$ cat src/rtl/bcd_disp_pkg.sv
// Shared constants for the multiplexed 7-segment display: segment patterns,
// page encodings and the kinds of content a digit slot can carry.
package bcd_disp_pkg;

    localparam logic [6:0] SEG_BLANK = 7'b1111111;
    localparam logic [6:0] SEG_DASH  = 7'b0111111;

    // Active-low gfedcba patterns for decimal digits 0..9
    localparam logic [6:0] SEG_DIGIT [0:9] = '{
        7'b1000000, 7'b1111001, 7'b0100100, 7'b0110000, 7'b0011001,
        7'b0010010, 7'b0000010, 7'b1111000, 7'b0000000, 7'b0010000
    };

    localparam logic PAGE_TIME = 1'b0;
    localparam logic PAGE_DATE = 1'b1;

    typedef enum logic [1:0] {
        DIGIT,
        DASH,
        BLANK
    } slot_kind_e;

endpackage

$ cat src/rtl/bcd_to_seg.sv
// Combinational BCD to active-low 7-segment decoder; codes above 9 show a dash,
// and the blank flag overrides everything.
module bcd_to_seg
    import bcd_disp_pkg::*;
(
    input  logic [3:0] code,
    input  logic       blank,
    output logic [6:0] seg
);

    always_comb begin
        seg = SEG_DASH;
        if (blank) begin
            seg = SEG_BLANK;
        end else if (code <= 4'd9) begin
            seg = SEG_DIGIT[code];
        end
    end

endmodule

$ cat src/rtl/bcd_display_scan.sv
// Six-digit multiplexed display driver with time/date pages; counter digits are
// snapshotted at each frame boundary so a rollover never tears a frame.
module bcd_display_scan
    import bcd_disp_pkg::*;
#(
    parameter int SCAN_DIV    = 50000,
    parameter int PAGE_FRAMES = 500,
    parameter bit BLANK_LZ    = 1'b1
) (
    input  logic       clock,
    input  logic       reset,
    input  logic       enable_scan,
    input  logic [3:0] secbcd0,
    input  logic [3:0] secbcd1,
    input  logic [3:0] minbcd0,
    input  logic [3:0] minbcd1,
    input  logic [3:0] hourbcd0,
    input  logic [3:0] hourbcd1,
    input  logic [3:0] daybcd0,
    input  logic [3:0] daybcd1,
    input  logic [3:0] monthbcd,
    input  logic       page_sel,
    input  logic       auto_page,
    output logic [5:0] an,
    output logic [6:0] seg,
    output logic       dp,
    output logic       page,
    output logic       frame_start
);

    localparam int PW = $clog2(SCAN_DIV);
    localparam int FW = (PAGE_FRAMES > 1) ? $clog2(PAGE_FRAMES) : 1;
    localparam logic [PW-1:0] PRE_MAX = PW'(SCAN_DIV - 1);
    localparam logic [FW-1:0] FRM_MAX = FW'(PAGE_FRAMES - 1);

    logic [PW-1:0] prescaler;
    logic [2:0]    idx;
    logic [FW-1:0] frame_cnt;
    logic          page_q;
    logic [3:0]    sh_sec0, sh_sec1, sh_min0, sh_min1, sh_hour0, sh_hour1;
    logic [3:0]    sh_day0, sh_day1, sh_month;

    logic          tick;
    logic          boundary;
    slot_kind_e    kind;
    logic [3:0]    code;
    logic          dp_lit;
    logic [6:0]    seg_dec;

    assign tick     = enable_scan && (prescaler == PRE_MAX);
    assign boundary = tick && (idx == 3'd5);

    // Slot content comes only from the shadow copy, never the live inputs
    always_comb begin
        kind   = BLANK;
        code   = 4'd0;
        dp_lit = 1'b0;
        if (page_q == PAGE_TIME) begin
            kind   = DIGIT;
            dp_lit = ((idx == 3'd1) || (idx == 3'd3)) && !sh_sec0[0];
            case (idx)
                3'd0:    code = sh_sec0;
                3'd1:    code = sh_sec1;
                3'd2:    code = sh_min0;
                3'd3:    code = sh_min1;
                3'd4:    code = sh_hour0;
                3'd5: begin
                    code = sh_hour1;
                    if (BLANK_LZ && (sh_hour1 == 4'd0)) kind = BLANK;
                end
                default: kind = BLANK;
            endcase
        end else begin
            case (idx)
                3'd0: begin
                    kind = DIGIT;
                    code = sh_month;
                end
                3'd1: begin
                    kind = DASH;
                    code = 4'hA;
                end
                3'd2: begin
                    kind = DIGIT;
                    code = sh_day0;
                end
                3'd3: begin
                    kind = (BLANK_LZ && (sh_day1 == 4'd0)) ? BLANK : DIGIT;
                    code = sh_day1;
                end
                default: kind = BLANK;
            endcase
        end
    end

    bcd_to_seg u_dec (
        .code  (code),
        .blank (kind == BLANK),
        .seg   (seg_dec)
    );

    always_ff @(posedge clock) begin
        if (reset) begin
            prescaler   <= '0;
            idx         <= 3'd0;
            frame_cnt   <= '0;
            page_q      <= PAGE_TIME;
            sh_sec0     <= 4'd0;
            sh_sec1     <= 4'd0;
            sh_min0     <= 4'd0;
            sh_min1     <= 4'd0;
            sh_hour0    <= 4'd0;
            sh_hour1    <= 4'd0;
            sh_day0     <= 4'd0;
            sh_day1     <= 4'd0;
            sh_month    <= 4'd0;
            an          <= 6'b111111;
            seg         <= SEG_BLANK;
            dp          <= 1'b1;
            page        <= PAGE_TIME;
            frame_start <= 1'b0;
        end else begin
            frame_start <= boundary;
            if (enable_scan) begin
                prescaler <= (prescaler == PRE_MAX) ? '0 : prescaler + 1'b1;
            end
            if (tick) begin
                idx <= (idx == 3'd5) ? 3'd0 : idx + 3'd1;
            end
            if (boundary) begin
                sh_sec0  <= secbcd0;
                sh_sec1  <= secbcd1;
                sh_min0  <= minbcd0;
                sh_min1  <= minbcd1;
                sh_hour0 <= hourbcd0;
                sh_hour1 <= hourbcd1;
                sh_day0  <= daybcd0;
                sh_day1  <= daybcd1;
                sh_month <= monthbcd;
                if (auto_page) begin
                    if (frame_cnt == FRM_MAX) begin
                        frame_cnt <= '0;
                        page_q    <= ~page_q;
                    end else begin
                        frame_cnt <= frame_cnt + 1'b1;
                    end
                end else begin
                    page_q    <= page_sel;
                    frame_cnt <= '0;
                end
            end
            an   <= enable_scan ? ~(6'd1 << idx) : 6'b111111;
            seg  <= enable_scan ? seg_dec : SEG_BLANK;
            dp   <= ~(enable_scan && dp_lit);
            page <= page_q;
        end
    end

endmodule

$ cat config.mk
export PLATFORM = ihp-sg13g2
export DESIGN_NAME = bcd_display_scan
export DESIGN_NICKNAME = d
export VERILOG_FILES = /design/src/rtl/bcd_disp_pkg.sv /design/src/rtl/bcd_to_seg.sv /design/src/rtl/bcd_display_scan.sv
export SDC_FILE = /design/constraint.sdc
export NUM_CORES = 1
export LEC_CHECK = 0
export CORE_MARGIN = 20
export CORE_UTILIZATION = 30
export DETAILED_ROUTE_END_ITERATION = 8
export DONT_BUFFER_PORTS = 1
export PLACE_DENSITY = 0.51
export SETUP_SLACK_MARGIN = 0.05
export SLEW_MARGIN = 40
export SYNTH_ARGS = -nofsm -noshare
export SYNTH_HDL_FRONTEND = slang
export SYNTH_SLANG_ARGS = --single-unit
$ cat constraint.sdc
create_clock -name clock -period 1.3 [get_ports clock]
set_input_delay 0.065 -clock clock [delete_from_list [all_inputs] [get_ports clock]]
set_output_delay 0.065 -clock clock [all_outputs]
set_load 0.03 [all_outputs]
==> results.tsv, run 1 <==
metric	value	unit
Layout area overhead	48.3	%
routed vias	3638	
switching share of power	15.1	%
H-tree levels	4	
Residual DRC	0	
Metal3 wire len	7.12	mm
Core ar.	24500	um^2
Core Rows	41	
final max-slew violation count	0	
clock latency at the later pin of the worst-skew pair	0.31	ns
failing checks	hold timing, fanout limit, setup timing	
Final Hold Viols	23	
number of max-cap violations	0	
Power Dens Cells	558	nW/um^2
actual slew at the worst max-slew pin	0.255	ns
tap cells	0	
Final ANT Viol Nets	0	
first-pass GRT wire length	24.1	mm
Starting DRT DRC Count	192	
share of cells above drive strength 1	25.4	%
outcome	finished with violations	
Initial Util	30.8	%
max-fanout violation count	3	
net switching power	0.000950	W
Tcrit/Tclk final	106	%
Rel. slew slack	89.8	%
Max Fclk	0.726	GHz
CP Capture Type	register	
CTS max path bufs	2	
hold slack	-0.0857	ns
RSZ-0062 raised after global routing	yes	
worst hold path class	input pin to register	
post-DR vias/cell	5.27	
sequential fraction of the synthesis area	52.4	%
cell breakdown of the critical path	and4_2 > nand4_1 > nor4_2 > buf_1 > buf_2 > buf_8 > inv_4 > o21ai_1 > a21oi_2	
Reg2Reg Launch Point	prescaler[2]$_SDFFE_PP0P_	
Synth Instances	461	
Final setup viols	6	
gr ovfl total	0	
final setup margin	-0.0775	ns
Num CTS Buffers	17	
Max FO, Critical Path	6	
Finished Cell Area	11200	um^2
Worst setup SP type	register	
final core occ	45.7	%
clk_skew	0.0213	ns
count of cell types in the netlist	36	
R2R Path End	frame_cnt[8]$_SDFFE_PP0P_	
Die Y	199	um
Mean Syn Cell Area	16.4	um^2
chip width	199	um
CTS sink cnt	81	
worst vdd ir	16.6	mV
register share of total power	53.7	%
initial antenna violation count	0	
hold endpoint	sh_month[3]$_SDFFE_PP0P_	
minimum clock period	1.38	ns
Critical Path AT	1.54	ns
GR Util All Layers	5.43	%
critical path required time	1.47	ns
drt total wl	16.3	mm
wire length on Metal4	405	um
mapped cell area	7570	um^2
die area	39500	um^2
slowest stage delay, CP	0.21	ns
clk slew on worst S/H paths	0.03	ns
IO buf count	0	
CP max stage cell	and4_2	
largest net degree at the start of global routing	64	
Cell Area, Placed	8460	um^2
kind of critical path	register to register	
Clock Power Share	43.5	%
TNS Setup	-0.188	ns
TritonRoute pass-1 iters	4	
clock root buffer	buf_8	
vias in the first global route	3614	
HP Start	reset	
Metal2 Routed Length	8.77	mm
Pleak	914	nW
Pint	0.00532	W
R2R Setup Slk	-0.08	ns
Wirelength per Cell	23.6	um
I/O pin count	57	
Min-Delay Path Depth	2	
GPL Wtd Cong	0.506	
Final nets	718	
CTS tree	done	
Ys Warns	1	
ant diodes	0	
HPWL after detailed placement	11.5	mm
Seq cells post-synth	81	
Post-synth top flop	dfrbpq_1	
Comb pwr share	2.9	%
R2R depth	9	
## routing by layer
layer,share of wire [%],vias up,track usage [%]
Metal1,-,1992,-
Metal2,54,1590,13.6
Metal3,44,56,8.64
Metal4,2.5,0,0.0339
Metal5,0,-,0
## stage by stage
stage	power, W	cells	setup WS, ns
2_1_floorplan	0.00346	541	0.00830
3_3_place_gp	0.00345	571	-0.0635
3_5_place_dp	0.00345	571	-0.0990
4_1_cts	0.00626	656	0.00703
5_1_grt	0.00644	690	-0.173
6_report	0.00627	690	-0.0775
## critical path, delay by kind of cell, from the launching register on
family | cells | cell delay (ns)
AO/OA/AOI/OAI | 2 | 0.22
flip-flops | 1 | 0.18
AND/OR/NAND/NOR | 3 | 0.55
buffers and inverters | 4 | 0.30
## synthesized netlist by cell type (2+ instances only)
master / count / area share, %
buf_2: 8 / 0.96
and4_1: 3 / 0.58
a221oi_1: 8 / 1.5
buf_4: 10 / 1.9
xnor2_1: 9 / 1.7
nor2b_1: 8 / 0.96
nand2b_1: 7 / 0.84
and2_1: 11 / 1.3
nor2_2: 2 / 0.29
mux2_1: 11 / 2.6
nand3b_1: 3 / 0.50
or2_1: 5 / 0.60
nand4_1: 13 / 1.9
nor2b_2: 2 / 0.34
nor4_1: 4 / 0.58
o21ai_1: 19 / 2.3
a21oi_1: 54 / 6.5
a21o_1: 3 / 0.50
a22oi_1: 4 / 0.57
buf_1: 15 / 1.4
nor2_1: 31 / 3.0
xor2_1: 8 / 1.5
nand2_1: 103 / 9.9
and3_1: 2 / 0.34
nor3_1: 5 / 0.60
nand3_1: 11 / 1.3
buf_8: 2 / 0.62
inv_1: 11 / 0.79
dfrbpq_1: 81 / 52
or3_1: 2 / 0.34
## cell families after synthesis
kind of cell           Yosys count  share of synthesized area, %
buffers and inverters           47                          5.82
AND/OR/NAND/NOR                215                          23.9
multiplexers                    12                          3.14
other                            1                        0.0959
flip-flops                      81                          52.4
XOR/XNOR                        17                          3.26
AO/OA/AOI/OAI                   88                          11.4
## flip-flops by register name, summed over array words and instances, names as in the netlist
register,flops
prescaler,16
dp,1
sh_day1,4
page,1
sh_sec1,4
page_q,1
frame_start,1
sh_sec0,4
seg,7
an,6
sh_month,4
sh_day0,4
sh_hour1,4
sh_min0,4
frame_cnt,9
sh_hour0,4
idx,3
sh_min1,4
## final cells by class
type                    instances  area (um^2)
fillers                      1461        13300
flip-flops and latches         81         3980
multi-input cells             332         3560
repair buffers                152         2180
clock buffers                  17          749
tie cells                      81          588
inverters                      12         88.9
clock inverters                15         81.6
## worst max path at each step
stage | from | to | slack [ns] | cells after the start
after floorplan | prescaler[2]$_SDFFE_PP0P_ | frame_cnt[6]$_SDFFE_PP0P_ | 0.008 | 10
after global placement | idx[1]$_SDFFE_PP0P_ | seg[6]$_SDFF_PP1_ | -0.06 | 6
after detailed placement | idx[0]$_SDFFE_PP0P_ | seg[4]$_SDFF_PP1_ | -0.1 | 7
after CTS | prescaler[9]$_SDFFE_PP0P_ | frame_cnt[6]$_SDFFE_PP0P_ | 0.007 | 8
after global routing | prescaler[2]$_SDFFE_PP0P_ | frame_cnt[8]$_SDFFE_PP0P_ | -0.17 | 9
final | prescaler[2]$_SDFFE_PP0P_ | frame_cnt[8]$_SDFFE_PP0P_ | -0.08 | 9
## power groups by stage
| stage | clock, W | combinational (W) | sequential [W] |
|---|---|---|---|
| after detailed placement | 0 | 0.0000573 | 0.00339 |
| final | 0.00272 | 0.000179 | 0.00336 |
| after CTS | 0.00279 | 0.000111 | 0.00336 |
| after global routing | 0.00288 | 0.000196 | 0.00336 |
| after floorplan | 0 | 0.0000641 | 0.00339 |
| after global placement | 0 | 0.0000556 | 0.00339 |
## cell usage in the layout (no fill, tap or decap), drive strengths merged, types with 8 or more instances in the layout
cell type,count
xnor2,9
nor2b,10
a21oi,54
nand3,11
nand2,104
mux2,11
inv,27
and2,11
dlygate4sd3,42
tiehi,81
xor2,8
nor2,33
o21ai,19
dfrbpq,81
a221oi,8
buf,127
nand4,13
## timing repair
| item | CTS | global route |
|---|---|---|
| hold endpoints to repair | 61 | 56 |
| pin swaps | 36 | 58 |
| endpoints found under the setup margin | 53 | 64 |
| gates resized for setup | 72 | 76 |
| setup buffers | 23 | 21 |
| gates cloned | 0 | 0 |
| hold buffers | 30 | 15 |
(Power assumes the default switching activity.)
==> inputs of run 2 (changes only) <==
Settings changed: PLACE_DENSITY 0.51 to not set, PLACE_DENSITY_LB_ADDON set to 0.25, SETUP_SLACK_MARGIN 0.05 to 0.5.
Clock period 1.3 ns to 1.14 ns, I/O delays scaled along.
==> run 2 against run 1 <==
  * The run still ends with hold timing, fanout limit, setup timing unresolved
  * Cell area grew 3.0%
  * Global-route usage is 0.072 points higher
  * Clock skew fell by 0.015 ns
  * Sequential cell count is the same
  * Critical path type unchanged
  * Largest cell class unchanged
==> results.tsv, run 2 (synthesis results as in run 1) <==
metric	value	unit	change
outcome	finished with violations		unchanged
failing checks	hold timing, fanout limit, setup timing		unchanged
Power Dens Cells	613	nW/um^2	was 558 nW/um^2
HPWL after detailed placement	11.8	mm	was 11.5 mm
register share of total power	54.2	%	was 53.7%
post-DR vias/cell	5.29		was 5.27
critical path required time	1.31	ns	was 1.47 ns
Tot Pwr	0.00709	W	was 0.00627 W
Wirelength per Cell	22.9	um	was 23.6 um
initial antenna violation count	0		unchanged
tap cells	0		unchanged
wire length on Metal4	269	um	was 405 um
chip width	199	um	unchanged
Metal3 track demand over resource	8.55	%	was 8.64%
Rel. slew slack	89.3	%	was 89.8%
Final ANT Viol Nets	0		unchanged
CTS max path bufs	2		unchanged
Residual DRC	0		unchanged
share of cells above drive strength 1	30.7	%	was 25.4%
number of max-cap violations	0		unchanged
final core occ	47.1	%	was 45.7%
Worst setup SP type	register		unchanged
placed insts	605		was 571
largest registers	prescaler x16, frame_cnt x9, seg x7		unchanged
Max FO, Critical Path	6		unchanged
net switching power	0.00105	W	was 0.000950 W
GR Util All Layers	5.50	%	was 5.43%
TNS Setup	-10.94	ns	was -0.188 ns
Comb pwr share	2.2	%	was 2.9%
first-pass GRT wire length	24.8	mm	was 24.1 mm
clock root buffer	buf_8		unchanged
Final nets	739		was 718
CP Capture Type	register		unchanged
Starting DRT DRC Count	163		was 192
CTS sink cnt	81		unchanged
GR Util Metal4	0	%	was 0.0339%
CTS tree	done		unchanged
switching share of power	14.7	%	was 15.1%
IO buf count	0		unchanged
drt total wl	16.3	mm	about the same
Layout area overhead	52.8	%	was 48.3%
Die Y	199	um	unchanged
clk_skew	0.00622	ns	was 0.0213 ns
vias in the first global route	3845		was 3614
worst setup path startpoint	prescaler[6]$_SDFFE_PP0P_		was prescaler[2]$_SDFFE_PP0P_
max-fanout violation count	1		was 3
Tcrit/Tclk final	120	%	was 106%
Initial Util	30.8	%	unchanged
commonest non-fill, non-tap cell in the layout	buf_1		was tiehi
H-tree levels	4		unchanged
die area	39500	um^2	unchanged
Layout Cells excl Fill	711		was 690
final max-slew violation count	0		unchanged
clk slew on worst S/H paths	0.03	ns	about the same
final setup margin	-0.226	ns	was -0.0775 ns
most frequent cells in the layout	82 x buf_1, 81 x tiehi, 72 x nand2_2, 61 x dfrbpq_1, 34 x a21oi_1		was 81 x tiehi, 75 x dfrbpq_1, 64 x buf_1, 57 x nand2_2, 47 x nand2_1
RSZ-0062 raised after global routing	yes		unchanged
minimum clock period	1.37	ns	was 1.38 ns
worst vdd ir	12.9	mV	was 16.6 mV
Critical Path AT	1.54	ns	about the same
Metal3 wire len	6.89	mm	was 7.12 mm
TritonRoute pass-1 iters	4		unchanged
global-route Metal2 utilization	14.1	%	was 13.6%
largest net degree at the start of global routing	64		unchanged
ant diodes	0		unchanged
hold slack	-0.183	ns	was -0.0857 ns
largest register by flop count	prescaler		unchanged
Final Hold Viols	67		was 23
I/O pin count	57		unchanged
Reg2Reg Launch Point	prescaler[6]$_SDFFE_PP0P_		was prescaler[2]$_SDFFE_PP0P_
Core Rows	41		unchanged
gr ovfl total	0		unchanged
Final setup viols	69		was 6
max reg flops	16		unchanged
kind of critical path	register to register		unchanged
GRT busiest layer	Metal2		unchanged
clock latency at the later pin of the worst-skew pair	0.30	ns	was 0.31 ns
Pint	0.00605	W	was 0.00532 W
actual slew at the worst max-slew pin	0.269	ns	was 0.255 ns
HP Start	reset		unchanged
Pleak	899	nW	was 914 nW
GPL Wtd Cong	0.496		was 0.506
Max Fclk	0.732	GHz	was 0.726 GHz
worst hold path class	input pin to register		unchanged
Clock Power Share	43.6	%	was 43.5%
routed vias	3764		was 3638
Metal2 Routed Length	9.15	mm	was 8.77 mm
Num CTS Buffers	17		unchanged
Core ar.	24500	um^2	unchanged
## run 2: cell count changes in the layout (fill, tap and decap cells not counted), moves of 7 or more
| cell | delta |
|---|---|
| a21oi_1 | +8 |
| a21oi_2 | -8 |
| buf_1 | +18 |
| buf_2 | +7 |
| dfrbpq_1 | -14 |
| dfrbpq_2 | +14 |
| dlygate4sd3_1 | -10 |
| nand2_1 | -15 |
| nand2_2 | +15 |
## run 2: cell type report
class,count,area [um^2]
Sequential cell,81,4000
Timing Repair Buffer,173,2450
Clock inverter,15,81.6
Fill cell,1433,13000
Clock buffer,17,749
Inverter,12,88.9
Multi-Input combinational cell,332,3600
Tie cell,81,588
## run 2: stage by stage
stage	cell area, um^2	hold WS [ns]	setup WS (ns)
2_1_floorplan	8330	0.167	-0.151
3_3_place_gp	8690	0.136	-0.186
3_5_place_dp	8690	0.139	-0.222
4_1_cts	10800	-0.174	-0.197
5_1_grt	11600	-0.183	-0.326
6_report	11600	-0.183	-0.226
## run 2: power groups by stage
stage / logic [W] / clock network (W) / registers [W]
CTS: 0.000126 / 0.00316 / 0.00384
floorplan: 0.0000735 / 0 / 0.00387
finish: 0.000153 / 0.00310 / 0.00385
global placement: 0.0000657 / 0 / 0.00387
global route: 0.000168 / 0.00326 / 0.00384
detailed placement: 0.0000671 / 0 / 0.00387
## run 2: layer usage
metal	share of wire, %	vias up
Metal5	0	-
Metal4	1.6	0
Metal3	42	57
Metal2	56	1670
Metal1	-	2037
## run 2: worst max-delay path, stage by stage (launching register included)
cell and delay [ns]:
dfrbpq_1 0.18, nor2b_2 0.11, nand4_1 0.11, buf_2 0.11
buf_2 0.08, nor4_2 0.15, buf_2 0.11, nor2b_2 0.16
nand4_1 0.14, a21oi_1 0.09
## run 2: worst paths after layout
kind	end	slack [ns]	depth (start not counted)
worst max-delay path	frame_cnt[6]$_SDFFE_PP0P_	-0.23	9
worst min-delay path	sh_month[1]$_SDFFE_PP0P_	-0.18	1
worst max register to register	frame_cnt[6]$_SDFFE_PP0P_	-0.23	9
worst min register to register	sh_min0[2]$_SDFFE_PP0P_	0.29	2
## run 2: repair_timing
item | CTS | global route
setup buffers | 24 | 18
resized for setup | 128 | 80
hold buffers | 24 | 8
hold endpoints to repair | 61 | 61
setup endpoints to repair | 84 | 91
pin swaps | 88 | 62
==> inputs of run 3 (changes only) <==
Settings changed: ABC_AREA set to 1, SLEW_MARGIN 40 to 20.
==> run 3 against run 2 <==
  * The run ends with fanout limit, setup timing unresolved
  * Worst setup slack got worse by 0.0091 ns
  * Combinational power increased by 44%
  * Highest routed layer unchanged
  * Sequential power about the same
==> results.tsv, run 3 <==
metric	value	unit	change
placed insts	650		was 605
largest registers	prescaler x16, frame_cnt x9, seg x7		unchanged
Worst setup SP type	register		unchanged
worst hold path class	input pin to register		unchanged
outcome	finished with violations		unchanged
slowest stage delay, CP	0.23	ns	was 0.18 ns
Place WS	-0.142	ns	was -0.222 ns
Power Dens Cells	619	nW/um^2	was 613 nW/um^2
final max-slew violation count	0		unchanged
worst vdd ir	15.7	mV	was 12.9 mV
routed vias	3991		was 3764
count of cell types in the netlist	28		was 36
IO buf count	0		unchanged
Final Hold Viols	0		was 67
failing checks	fanout limit, setup timing		was hold timing, fanout limit, setup timing
Ys Warns	1		unchanged
Initial Util	31.0	%	was 30.8%
Tcrit/Tclk final	121	%	was 120%
largest register by flop count	prescaler		unchanged
Core Rows	40		was 41
Wirelength per Cell	21.6	um	was 22.9 um
family with the most delay on the worst path	buffers and inverters		was simple AND/OR/NAND/NOR gates
CTS sink cnt	81		unchanged
minimum clock period	1.37	ns	about the same
CP Capture Type	register		unchanged
gr ovfl total	0		unchanged
Synth Instances	482		was 461
final setup margin	-0.235	ns	was -0.226 ns
GPL Wtd Cong	0.499		was 0.496
Residual DRC	0		unchanged
commonest non-fill, non-tap cell in the layout	buf_1		unchanged
TritonRoute pass-1 iters	4		unchanged
Mean Syn Cell Area	15.1	um^2	was 16.4 um^2
CP max stage cell	dfrbpq_2		was dfrbpq_1
clock latency at the later pin of the worst-skew pair	0.30	ns	about the same
chip width	196	um	was 199 um
max-fanout violation count	1		unchanged
Critical Path AT	1.55	ns	was 1.54 ns
mapped cell area	7300	um^2	was 7570 um^2
Final ANT Viol Nets	0		unchanged
share of cells above drive strength 1	31.1	%	was 30.7%
GR Util All Layers	5.62	%	was 5.50%
I/O pin count	57		unchanged
drt total wl	16.8	mm	was 16.3 mm
post-synth top area share	54.4	%	was 52.4%
Rel. slew slack	91.1	%	was 89.3%
largest net degree at the start of global routing	20		was 64
Layout Cells excl Fill	776		was 711
CTS max path bufs	2		unchanged
WP buf/inv	10		was 3
critical path required time	1.31	ns	about the same
cell mode on critical path	buf_1		was buf_2
cell breakdown of the critical path	nand2_2 > nor2_2 > buf_1 > buf_1 > buf_1 > buf_1 > buf_1 > buf_1 > buf_1 > buf_1 > buf_1 > buf_1 > nand2_2		was nor2b_2 > nand4_1 > buf_2 > buf_2 > nor4_2 > buf_2 > nor2b_2 > nand4_1 > a21oi_1
max reg flops	16		unchanged
Levels on crit path	13		was 9
vias in the first global route	4071		was 3845
most numerous cell in the Yosys netlist	dfrbpq_1		was nand2_1
Seq cells post-synth	81		unchanged
Max FO, Critical Path	5		was 6
number of max-cap violations	0		unchanged
tap cells	0		unchanged
Post-synth top flop	dfrbpq_1		unchanged
final core occ	49.3	%	was 47.1%
TNS Setup	-4.91	ns	was -10.94 ns
Synth area leaders	dfrbpq_1 54%, a21oi_1 6.7%, o21ai_1 6.2%		was dfrbpq_1 52%, nand2_1 9.9%, a21oi_1 6.5%
clk_skew	0.00657	ns	was 0.00622 ns
initial antenna violation count	0		unchanged
Pleak	833	nW	was 899 nW
HPWL after detailed placement	11.9	mm	was 11.8 mm
kind of critical path	register to register		unchanged
H-tree levels	4		unchanged
Num CTS Buffers	17		unchanged
RSZ-0062 raised after global routing	yes		unchanged
CTS tree	done		unchanged
first-pass GRT wire length	24.9	mm	was 24.8 mm
actual slew at the worst max-slew pin	0.222	ns	was 0.269 ns
die area	38400	um^2	was 39500 um^2
ant diodes	0		unchanged
Layout area overhead	58.8	%	was 52.8%
sequential fraction of the synthesis area	54.4	%	was 52.4%
clk slew on worst S/H paths	0.03	ns	about the same
clock root buffer	buf_8		unchanged
Starting DRT DRC Count	128		was 163
Die Y	196	um	was 199 um
Core ar.	23500	um^2	was 24500 um^2
R2R depth	13		was 9
post-DR vias/cell	5.14		was 5.29
Synth area leader	dfrbpq_1		unchanged
most frequent cells after synthesis	81 x dfrbpq_1, 72 x inv_1, 54 x a21oi_1		was 103 x nand2_1, 81 x dfrbpq_1, 54 x a21oi_1
Final setup viols	60		was 69
Max Fclk	0.727	GHz	was 0.732 GHz
Min-Delay Path Depth	4		was 1
most frequent cells in the layout	105 x buf_1, 81 x tiehi, 66 x inv_1, 52 x dfrbpq_1, 50 x o21ai_1		was 82 x buf_1, 81 x tiehi, 72 x nand2_2, 61 x dfrbpq_1, 34 x a21oi_1
Final nets	804		was 739
-- run 3: changes by cell type after synthesis, moves of 11 or more --
| cell | delta |
|---|---|
| nand2_1 | -52 |
| mux2_1 | -11 |
| nor2_1 | +21 |
| nor3_1 | +24 |
| o21ai_1 | +31 |
| inv_1 | +61 |
-- run 3: timing repair --
item | CTS | global route
setup endpoints to repair | 83 | 88
setup buffers | 22 | 29
endpoints found under the hold margin | 63 | 1
cloned | 0 | 0
gates resized for setup | 76 | 64
hold buffers | 39 | 1
pin swaps | 24 | 29
-- run 3: final timing paths --
path                            slack, ns               startpoint                   endpoint
worst max-delay path                -0.23      idx[1]$_SDFFE_PP0P_           an[3]$_SDFF_PP1_
worst min-delay path                 0.01              enable_scan  frame_cnt[5]$_SDFFE_PP0P_
worst max register to register      -0.23      idx[1]$_SDFFE_PP0P_           an[3]$_SDFF_PP1_
worst min register to register       0.30  sh_sec0[1]$_SDFFE_PP0P_    sh_sec0[1]$_SDFFE_PP0P_
-- run 3: where the power goes --
part | total, W | switching (W) | internal [W]
clock | 0.00311 | 0.000970 | 0.00214
combinational | 0.000220 | 0.000114 | 0.000106
sequential | 0.00384 | 0.0000194 | 0.00382
-- run 3: worst min-delay path, cell delays in order --
cell     delay (ns)
inv_1          0.05
nor3_2         0.06
nand4_1        0.05
a21oi_1        0.06
-- run 3: kinds of logic (layout without fill, tap and decap cells) --
| kind of cell | after synthesis | in the layout | synth area share, % |
|---|---|---|---|
| other | 1 | 81 | 0.0995 |
| XOR/XNOR | 3 | 3 | 0.597 |
| AO/OA/AOI/OAI | 112 | 112 | 14.2 |
| flip-flops | 81 | 81 | 54.4 |
| AND/OR/NAND/NOR | 194 | 194 | 23.0 |
| buffers and inverters | 91 | 305 | 7.66 |
-- run 3: routing by layer --
| metal | share of wire, % | global-route usage [%] | wire length (um) | vias up |
|---|---|---|---|---|
| Metal2 | 54 | 13.9 | 9130 | 1745 |
| Metal4 | 2.7 | 0.115 | 447 | 0 |
| Metal3 | 43 | 8.99 | 7180 | 91 |
| Metal1 | - | - | - | 2155 |
| Metal5 | 0 | 0 | 0 | - |
-- run 3: per-stage QoR --
step                      cell area, um^2  hold WS (ns)  total power (W)
after floorplan                      8310         0.157          0.00395
after global placement               8910         0.128          0.00397
after detailed placement             8910         0.130          0.00397
after CTS                           11000       -0.0814          0.00721
after global routing                11600        0.0245          0.00736
final                               11600       0.00961          0.00717
-- run 3: final cells by class --
| class | count | area (um^2) |
|---|---|---|
| Multi-Input combinational cell | 309 | 3270 |
| Clock inverter | 15 | 81.6 |
| Inverter | 75 | 481 |
| Sequential cell | 81 | 4020 |
| Timing Repair Buffer | 198 | 2390 |
| Fill cell | 1355 | 11900 |
| Tie cell | 81 | 588 |
| Clock buffer | 17 | 749 |
